==> src/rtl/imem_loader.sv <==
// Boot-time instruction memory loader: assembles a big-endian byte stream into
// 32-bit words and writes them at consecutive word addresses from BASE_ADDR.
module imem_loader #(
   parameter logic [31:0] BASE_ADDR = 32'h00400000,
   parameter int          DEPTH     = 18
) (
   input  logic        clk,
   input  logic        rst_n,
   input  logic        start,
   input  logic [15:0] num_words,
   input  logic [7:0]  in_data,
   input  logic        in_valid,
   output logic        in_ready,
   output logic        wr_en,
   output logic [31:0] wr_address,
   output logic [31:0] wr_data,
   output logic        busy,
   output logic        cpu_hold,
   output logic        done,
   output logic        error
);

   typedef enum logic [1:0] {
      S_IDLE,
      S_COLLECT,
      S_WRITE,
      S_DONE
   } state_t;

   localparam logic [15:0] DEPTH_W = 16'(DEPTH);

   state_t      state;
   logic [15:0] count;
   logic [15:0] word_idx;
   logic [1:0]  byte_cnt;
   logic [23:0] shift;
   logic        byte_take;

   assign byte_take = in_valid && in_ready;
   assign cpu_hold  = busy;

   // Every output is a register; the byte that completes a word goes straight
   // into wr_data so the write strobe appears in the cycle after that byte.
   always_ff @(posedge clk or negedge rst_n) begin
      if (!rst_n) begin
         state      <= S_IDLE;
         count      <= '0;
         word_idx   <= '0;
         byte_cnt   <= '0;
         shift      <= '0;
         in_ready   <= 1'b0;
         wr_en      <= 1'b0;
         wr_address <= BASE_ADDR;
         wr_data    <= '0;
         busy       <= 1'b0;
         done       <= 1'b0;
         error      <= 1'b0;
      end else begin
         wr_en <= 1'b0;
         done  <= 1'b0;
         case (state)
            S_IDLE: begin
               if (start) begin
                  if (num_words == 16'd0 || num_words > DEPTH_W) begin
                     error <= 1'b1;
                  end else begin
                     error    <= 1'b0;
                     count    <= num_words;
                     word_idx <= '0;
                     byte_cnt <= '0;
                     busy     <= 1'b1;
                     in_ready <= 1'b1;
                     state    <= S_COLLECT;
                  end
               end
            end
            S_COLLECT: begin
               if (byte_take) begin
                  byte_cnt <= byte_cnt + 2'd1;
                  shift    <= {shift[15:0], in_data};
                  if (byte_cnt == 2'd3) begin
                     wr_data    <= {shift, in_data};
                     wr_address <= BASE_ADDR + {14'd0, word_idx, 2'b00};
                     wr_en      <= 1'b1;
                     in_ready   <= 1'b0;
                     state      <= S_WRITE;
                  end
               end
            end
            S_WRITE: begin
               if (word_idx == count - 16'd1) begin
                  done  <= 1'b1;
                  state <= S_DONE;
               end else begin
                  word_idx <= word_idx + 16'd1;
                  byte_cnt <= '0;
                  in_ready <= 1'b1;
                  state    <= S_COLLECT;
               end
            end
            S_DONE: begin
               busy  <= 1'b0;
               state <= S_IDLE;
            end
            default: state <= S_IDLE;
         endcase
      end
   end

endmodule
==> config.mk <==
export PLATFORM = asap7
export DESIGN_NAME = imem_loader
export DESIGN_NICKNAME = d
export VERILOG_FILES = /design/src/rtl/imem_loader.sv
export SDC_FILE = /design/constraint.sdc
export NUM_CORES = 1
export LEC_CHECK = 0
export ABC_AREA = 1
export BUFFER_PORTS_ARGS = -buffer_cell BUFx2_ASAP7_75t_R
export CAP_MARGIN = 20
export CORE_ASPECT_RATIO = 0.5
export CORE_MARGIN = 1.5
export CORE_UTILIZATION = 55
export CORNER = TC
export CTS_BUF_LIST = BUFx4_ASAP7_75t_R
export DETAILED_ROUTE_END_ITERATION = 8
export PLACE_DENSITY = 0.78
export SETUP_SLACK_MARGIN = 50.0
export SYNTH_ARGS = -nofsm -noshare
export SYNTH_HDL_FRONTEND = slang
export SYNTH_SLANG_ARGS = --single-unit
==> constraint.sdc <==
# times in ps, capacitances in fF
create_clock -name clk -period 440 [get_ports clk]
set_input_delay 22 -clock clk [delete_from_list [all_inputs] [get_ports clk]]
set_output_delay 22 -clock clk [all_outputs]
set_load 0.5 [all_outputs]
==> results of run 1 <==
registers in the layout, indices dropped and copies added, names as in the netlist:
name and cells:
wr_data 32, wr_en 1, wr_address 16, word_idx 16, byte_cnt 2, done 1, error 1, in_ready 1
shift 24, state 2, busy 1, count 16
report_power, final:
group | switching (mW) | internal (mW)
clock network | 0.136 | 0.0904
registers | 0.0653 | 0.402
logic | 0.195 | 0.211
total | 0.396 | 0.703
critical path, delay by kind of cell, from the launching register on:
family                 cells  cell delay, ps
AO/OA/AOI/OAI              1              28
buffers and inverters      4             119
flip-flops                 1              70
AND/OR/NAND/NOR            4             113
cell type report:
| cell class | instances | area, sq um |
|---|---|---|
| clock buffer | 18 | 1.84 |
| clock inverter | 14 | 1.53 |
| fill | 925 | 55.8 |
| inverter | 128 | 5.64 |
| multi-input combinational | 433 | 44.4 |
| sequential | 113 | 42.8 |
| tap | 68 | 1.98 |
| tie | 129 | 5.64 |
| timing repair buffer | 152 | 11.9 |
final timing paths:
| kind | start | end | slack (ps) | cells after the start |
|---|---|---|---|---|
| worst max register to register | state[1] | wr_data[5] | 41 | 9 |
| max in group asynchronous | rst_n | shift[23] | 314 | 4 |
| worst max-delay path | state[1] | wr_data[5] | 41 | 9 |
| worst min-delay path | rst_n | wr_data[9] | -0.4 | 3 |
| worst min register to register | word_idx[2] | word_idx[2] | 56 | 1 |
| min in group clk | in_valid | byte_cnt[0] | 3 | 5 |
kinds of logic (layout without fill, tap and decap cells):
kind of cell           Yosys count  count (layout)  synth area share, %
AND/OR/NAND/NOR                260             260                 26.1
AO/OA/AOI/OAI                  143             143                 14.8
other                            2             129               0.0907
buffers and inverters          175             312                 9.66
XOR/XNOR                        30              30                 4.99
flip-flops                     113             113                 44.4
cells in the final DEF (no fill, tap or decap), drive strengths merged:
master / count
AND2: 15
AND3: 18
AND4: 5
AND5: 1
AO21: 77
AOI21: 18
AOI22: 1
BUF: 170
CKINVDC: 1
DFFASRHQN: 113
INV: 141
NAND2: 72
NAND3: 12
NOR2: 117
NOR3: 10
OA21: 15
OAI21: 32
OR2: 3
OR3: 3
OR4: 4
TIEHI: 114
TIELO: 15
XNOR2: 5
XOR2: 25
metal layers:
metal	vias up	global-route usage, %
M5	0	2.49
M7	-	0
M2	3552	18.3
M6	0	0
M4	77	2.30
M1	2584	-
M3	311	17.5
per-stage QoR:
step	setup slack, ps	instance area, sq um	hold slack, ps	utilization [%]	cells
after floorplan	53.8	102	0.837	-	850
after global placement	26.0	107	48.3	62.6	963
after detailed placement	15.3	107	48.6	62.6	963
after CTS	51.2	114	0.379	66.6	1040
after global routing	51.6	116	0.102	67.5	1055
final	41.3	116	-0.364	67.5	1055
what timing repair did:
action                                  CTS  global route
pin swaps                                 1             1
cloned                                    0             2
endpoints found under the setup margin   16            16
setup buffers                             6             8
resized for setup                         3             9
hold buffers                             39             5
hold endpoints to repair                 85             5
==> results by group, run 1 <==
Floorplan
  – DIE AREA: 269 sq um
  – Core area: 172 sq um
  – Site Rows: 34
  – I/O pins: 98
  – Die W: 21.7 um
  – Die height: 12.4 um
  – Initial Util: 56.2%

Power
  – Peak supply drop: 2980 uV
  – Pwr Total: 1.10 mW
  – Leakage: 86.5 nW
  – PD cells: 9500 nW/um^2

Synth
  – Synth area leaders: DFFASRHQNx1 44%, NOR2x1 10%, AO21x1 7.0%
  – Share of the synthesized area in the top cell type: 44.4%
  – Cells after Synth: 723
  – Most used DFF post-synth: DFFASRHQNx1
  – Count of different cell masters after synthesis: 29
  – Mapped Area: 96.4 sq um
  – Post-synthesis register bit count: 113
  – Yosys warning count: 1
  – Top-count cell post-synth: INVx1
  – Post-synthesis sequential area ratio: 44.4%
  – Post-Syn Area per Cell: 0.133 sq um
  – Largest area contributor in the netlist: DFFASRHQNx1
  – Most common library cells after synthesis: 126 x INVx1, 115 x NOR2x1, 113 x DFFASRHQNx1, 77 x AO21x1, 63 x NAND2x1
  – Ys async rst share: 100%

GRT
  – Total GRT Usage: 8.34%
  – Pin count of the biggest net entering global routing: 97
  – First-pass GRT wire length: 2950 um
  – Vias in the first global route: 6282
  – Grt total ovfl: 0

STA
  – Clock skew: 5.73 ps
  – Fmax: 2510 MHz
  – Hold slack final: -0.364 ps
  – Final period util: 90.6%
  – RSZ-0062 raised after global routing: false
  – Slew @ Worst Pin: 272 ps
  – Headroom to the max-slew limit: 14.9%
  – Hold Vio Cnt, Final: 1
  – Setup TNS: 0 ps
  – Finish-stage setup viols: 0
  – Slew Viols, Final: 0
  – Fin crit period: 399 ps

Job
  – Max Cap Viol: 0

Status
  – Status: finished, violations left
  – Failing checks: hold timing

Worst setup path
  – Max incr delay on CP: 70 ps
  – Critical path endpoint category: register
  – Worst setup SP type: register
  – WP data arrival: 468 ps
  – Worst EP required: 510 ps
  – CP Cell Sequence: BUFx3 -> INVx1 -> NOR2x1 -> AND3x1 -> AND3x1 -> BUFx6f -> NOR2x1 -> AO21x1 -> BUFx2
  – Crit-path max FO: 96
  – Setup CP Type: reg -> reg
  – Worst path slowest cell: DFFASRHQNx1

Drt
  – Post-DRT Antenna Nets: 0
  – DRC: 0
  – DR WL M4: 139 um
  – First-iteration detailed-routing DRC count: 134
  – M3 WL post-DR: 912 um
  – Vias: 6524
  – Wl on M2: 688 um
  – Pre-antenna DRT Iters: 3
  – Max layer used: M5
  – Post-Route WL: 1800 um
  – Vias per cell: 6.18
  – WL/cell: 1.71 um

Finish
  – Nets: 1002
  – N_diodes: 0
  – Share of layout cells above drive strength 1: 26.6%
  – Layout area overhead: 20.0%

Clock tree
  – Worst-Skew Late Latency: 74 ps
  – CTS Buffer Depth: 2
  – Clk sink count: 113
  – H-tree lvl count: 4
  – Clock slew at reported path FFs: 24 ps
  – CTS Buf Count: 17
  – CTS root buf: BUFx4
  – CTS tree: built

Placed design
  – IO buf count: 81
  – Gp weighted congestion: 0.595
  – Final HPWL DP: 1320 um

Worst hold path
  – Min-delay worst type: in -> async
(Power assumes the default switching activity.)
==> run 2, diff against run 1 <==
Settings changed: PLACE_DENSITY 0.78 to 0.84.
==> results by group, run 2 (synthesized netlist as in run 1, its figures left out) <==
Floorplan
  – Core area: 172 sq um
  – Die W: 21.7 um
  – Die height: 12.4 um
  – I/O pins: 98
  – DIE AREA: 269 sq um
  – Site Rows: 34
  – Initial Util: 56.2%

Worst setup path
  – Crit. Startpoint: count[3]
  – WP buf/inv: 3
  – Critical path endpoint category: register
  – Crit path top cell by count: NAND2x1
  – Max incr delay on CP: 68 ps
  – Worst setup SP type: register
  – Worst path depth: 13
  – R2R depth: 13
  – Setup CP Type: reg -> reg
  – Worst r2r src: count[3]
  – Worst EP required: 494 ps
  – CP Cell Sequence: NAND2x1 -> BUFx3 -> INVx1 -> AOI21x1 -> OAI21x1 -> NAND2x1 -> NOR2x1 -> NAND2x1 -> NOR3x1 -> AOI21x1 -> BUFx4f -> NAND2x2 -> OAI21x1
  – Worst path slowest cell: DFFASRHQNx1
  – Crit-path max FO: 6
  – Crit-path leading delay family: simple AND/OR/NAND/NOR gates
  – WP data arrival: 436 ps

STA
  – Slew @ Worst Pin: 167 ps
  – RSZ-0062 raised after global routing: true
  – Clock skew: 5.69 ps
  – Headroom to the max-slew limit: 47.9%
  – Setup TNS: 0 ps
  – Fmax: 2620 MHz
  – Finish-stage setup viols: 0
  – Final period util: 86.7%
  – Hold Vio Cnt, Final: 0
  – Fin crit period: 382 ps
  – Slew Viols, Final: 0

Drt
  – Vias: 6681
  – Pre-antenna DRT Iters: 4
  – Vias per cell: 6.26
  – DRC: 0
  – First-iteration detailed-routing DRC count: 149
  – Post-Route WL: 1830 um
  – Post-DRT Antenna Nets: 0
  – WL/cell: 1.72 um

Placed design
  – IO buf count: 81
  – Gp weighted congestion: 0.566
  – Final HPWL DP: 1300 um
  – DP Cell Count: 967

Job
  – Max Cap Viol: 0

Clock tree
  – Worst-Skew Late Latency: 75 ps
  – Clk sink count: 113
  – CTS tree: built
  – CTS root buf: BUFx4
  – CTS Buffer Depth: 2
  – CTS Buf Count: 17
  – H-tree lvl count: 4
  – Clock slew at reported path FFs: 25 ps

Power
  – PD cells: 9440 nW/um^2
  – Peak supply drop: 3210 uV
  – Leakage: 89.5 nW

Finish
  – Max reg flops: 32
  – Nets: 1014
  – Layout area overhead: 21.6%
  – Share of layout cells above drive strength 1: 27.5%
  – Most flop-heavy register: wr_data
  – Leading cell type in the layout, fill and taps excluded: BUFx2
  – Top Registers: wr_data (32), shift (24)
  – N_diodes: 0
  – Non-Filler Instances: 1067
  – Most frequent cells in the layout: 128 x BUFx2, 126 x INVx1, 114 x TIEHIx1, 113 x NOR2x1, 113 x DFFASRHQNx1

Status
  – Status: finished clean

GRT
  – Grt total ovfl: 0
  – Total GRT Usage: 7.99%
  – First-pass GRT wire length: 2820 um
  – Vias in the first global route: 6015
  – Pin count of the biggest net entering global routing: 49

Worst hold path
  – Min-delay worst type: in -> async
[run 2: cell count changes in the layout (fill, tap and decap cells not counted)]
cell	change
BUFx4	-1
CKINVDCx5p33	+1
INVx6	+1
BUFx4f	+1
INVx2	+1
INVx8	+1
INVx5	+1
INVx3	-3
BUFx3	+5
BUFx6f	+1
BUFx10	+1
BUFx2	+4
INVx4	-1
[run 2: power breakdown]
| group | total (mW) | leakage [nW] | internal, mW | switching (mW) |
|---|---|---|---|---|
| logic | 0.405 | 66.0 | 0.211 | 0.194 |
| clock network | 0.234 | 3.98 | 0.0900 | 0.144 |
| registers | 0.468 | 19.5 | 0.402 | 0.0668 |
| total | 1.11 | 89.5 | 0.703 | 0.405 |
[run 2: tightest hold or removal path: stages]
cell and delay [ps]:
BUFx2 13, BUFx2 15, BUFx2 16, BUFx3 44
[run 2: path summary, 6_finish.rpt]
kind,endpoint,slack [ps]
min in group clk,byte_cnt[0],4
worst max-delay path,word_idx[6],58
worst min register to register,word_idx[2],56
max in group asynchronous,wr_data[19],324
worst min-delay path,wr_data[5],2
worst max register to register,word_idx[6],58
[run 2: metal layers]
layer / vias up / share of wire, % / track usage (%) / wire (um)
M7: - / 0 / 0 / 0
M6: 0 / 0 / 0 / 0
M5: 0 / 4.0 / 2.20 / 74
M4: 76 / 8.5 / 2.20 / 156
M3: 386 / 49 / 16.4 / 903
M2: 3611 / 38 / 18.1 / 696
M1: 2608 / - / - / -
[run 2: what timing repair did]
item / in CTS / in global routing
pin swaps: 1 / 7
hold endpoints to repair: 89 / 9
setup buffers: 7 / 11
resized for setup: 2 / 8
hold buffers: 42 / 6
gates cloned: 0 / 2
endpoints found under the setup margin: 16 / 15
[run 2: cell type report]
class | instances | area [sq um]
multi-input cells | 433 | 44.4
inverters | 128 | 5.64
flip-flops and latches | 113 | 42.8
well taps | 68 | 1.98
clock buffers | 17 | 1.74
clock inverters | 15 | 1.97
tie cells | 129 | 5.64
fillers | 838 | 54.3
repair buffers | 164 | 13.1
[run 2: per-stage QoR]
| step | cell area, sq um | utilization [%] | hold WS, ps | worst slack [ps] | total power [mW] |
|---|---|---|---|---|---|
| floorplan | 102 | - | 0.837 | 53.8 | 0.754 |
| global placement | 108 | 62.9 | 48.1 | 31.3 | 0.854 |
| detailed placement | 108 | 62.9 | 48.4 | 19.0 | 0.860 |
| CTS | 115 | 67.2 | 0.00442 | 51.1 | 1.10 |
| global route | 117 | 68.4 | 2.38 | 44.9 | 1.15 |
| finish | 117 | 68.4 | 2.18 | 58.4 | 1.11 |
==> run 3, diff against run 2 <==
Settings changed: CAP_MARGIN 20 to 25.
Clock period 440 ps to 377 ps, I/O delays scaled along.
==> results by group, run 3 (synthesized netlist as in run 1, its figures left out) <==
Drt
  – DRC: 0
  – WL/cell: 1.67 um
  – Pre-antenna DRT Iters: 4
  – First-iteration detailed-routing DRC count: 174
  – Post-Route WL: 1810 um
  – Vias per cell: 6.16
  – Vias: 6643
  – Post-DRT Antenna Nets: 0

STA
  – Hold Vio Cnt, Final: 2
  – Final period util: 98.5%
  – Fmax: 2690 MHz
  – Setup ws final: 5.60 ps
  – Slew Viols, Final: 0
  – Headroom to the max-slew limit: 52.4%
  – Clock skew: 5.99 ps
  – Hold slack final: -1.25 ps
  – Slew @ Worst Pin: 152 ps
  – Fin crit period: 371 ps
  – Finish-stage setup viols: 0
  – RSZ-0062 raised after global routing: true
  – Setup TNS: 0 ps

Clock tree
  – CTS Buf Count: 17
  – Clk sink count: 113
  – H-tree lvl count: 4
  – Worst-Skew Late Latency: 75 ps
  – CTS tree: built
  – CTS root buf: BUFx4
  – Clock slew at reported path FFs: 23 ps
  – CTS Buffer Depth: 2

Floorplan
  – Site Rows: 34
  – I/O pins: 98
  – Die height: 12.4 um
  – DIE AREA: 269 sq um
  – Core area: 172 sq um
  – Initial Util: 56.2%
  – Die W: 21.7 um

Worst setup path
  – Worst setup SP type: register
  – Worst EP required: 434 ps
  – WP data arrival: 429 ps
  – Crit-path max FO: 9
  – Critical path endpoint category: register
  – Setup CP Type: reg -> reg

Worst hold path
  – Min-delay worst type: in -> async

GRT
  – Vias in the first global route: 6332
  – Pin count of the biggest net entering global routing: 84
  – First-pass GRT wire length: 2950 um
  – Total GRT Usage: 8.38%
  – Grt total ovfl: 0

Finish
  – N_diodes: 0
  – Most flop-heavy register: wr_data
  – Leading cell type in the layout, fill and taps excluded: INVx1
  – Top Registers: wr_data (32), shift (24)
  – Max reg flops: 32
  – Most frequent cells in the layout: 125 x INVx1, 124 x BUFx2, 114 x TIEHIx1, 113 x NOR2x1, 113 x DFFASRHQNx1
  – Nets: 1027
  – Share of layout cells above drive strength 1: 29.4%
  – # fillers: 823
  – Layout area overhead: 22.9%

Power
  – Leakage: 93.3 nW
  – PD cells: 10700 nW/um^2
  – Peak supply drop: 3430 uV

Status
  – Status: finished, violations left
  – Failing checks: hold timing

Placed design
  – Place WS: 2.37 ps
  – IO buf count: 81
  – Final HPWL DP: 1370 um
  – Gp weighted congestion: 0.563

Job
  – Max Cap Viol: 0
[run 3: changes by cell type in the layout (fill, tap and decap cells not counted), moves of 2 or more]
cell	previous run	this run
BUFx3	27	41
NAND2x1	62	55
NAND2x2	10	17
BUFx2	128	124
BUFx4	17	20
INVx4	0	3
BUFx6f	5	7
CKINVDCx5p33	2	0
INVx3	3	5
INVx5	5	3
INVx6	4	2
[run 3: worst max-delay path, cell delays in order (launching register included)]
cell	delay, ps
DFFASRHQNx1	72
BUFx3	28
BUFx6f	18
XOR2x2	32
AOI21x1	12
NAND2x1	17
NOR2x1	13
NAND2x1	15
NOR2x1	16
NAND2x1	15
NOR2x1	18
AOI21x1	30
BUFx10	38
NAND2x1	13
NAND2x1	11
[run 3: report_power, final]
part	internal, mW	switching [mW]
clock network	0.101	0.150
logic	0.244	0.229
registers	0.469	0.0780
[run 3: area by class of cell]
type	instances	area [sq um]	share of cell area, %
well taps	68	1.98	1.67
tie cells	129	5.64	4.76
clock inverters	13	1.12	0.947
flip-flops and latches	113	42.8	36.1
repair buffers	177	14.4	12.1
multi-input cells	433	45.0	38.0
inverters	128	5.69	4.80
clock buffers	18	1.84	1.55
[run 3: worst paths after layout]
| path | from | endpoint | slack, ps | cells after the start |
|---|---|---|---|---|
| min reg2reg | word_idx[2] | word_idx[2] | 57 | 1 |
| max | count[1] | word_idx[15] | 6 | 14 |
| min | rst_n | wr_data[1] | -1 | 4 |
| min in group clk | start | error | 13 | 4 |
| max in group asynchronous | rst_n | count[10] | 325 | 4 |
| max reg2reg | count[1] | word_idx[15] | 6 | 14 |
[run 3: metrics by stage]
| step | cell area, sq um | power, mW | util [%] | instances |
|---|---|---|---|---|
| after floorplan | 102 | 0.882 | - | 850 |
| after global placement | 110 | 1.00 | 64.4 | 993 |
| after detailed placement | 110 | 1.01 | 64.4 | 993 |
| after CTS | 118 | 1.27 | 68.5 | 1072 |
| after global routing | 119 | 1.32 | 69.1 | 1079 |
| final | 119 | 1.27 | 69.1 | 1079 |
[run 3: per-layer routing]
layer	part of all wire, %	wire, um	vias to the layer above	global-route usage, %
M1	-	-	2632	-
M3	51	928	349	17.8
M4	8.8	159	65	2.73
M2	37	663	3597	18.3
M5	3.1	56	0	1.86
M7	0	0	-	0
M6	0	0	0	0
[run 3: repair_timing]
action | CTS | global route
setup buffers | 3 | 7
hold endpoints to repair | 54 | 0
gates resized for setup | 12 | 8
endpoints found under the setup margin | 36 | 48
gates cloned | 1 | 0
pin swaps | 6 | 17
hold buffers | 44 | 0
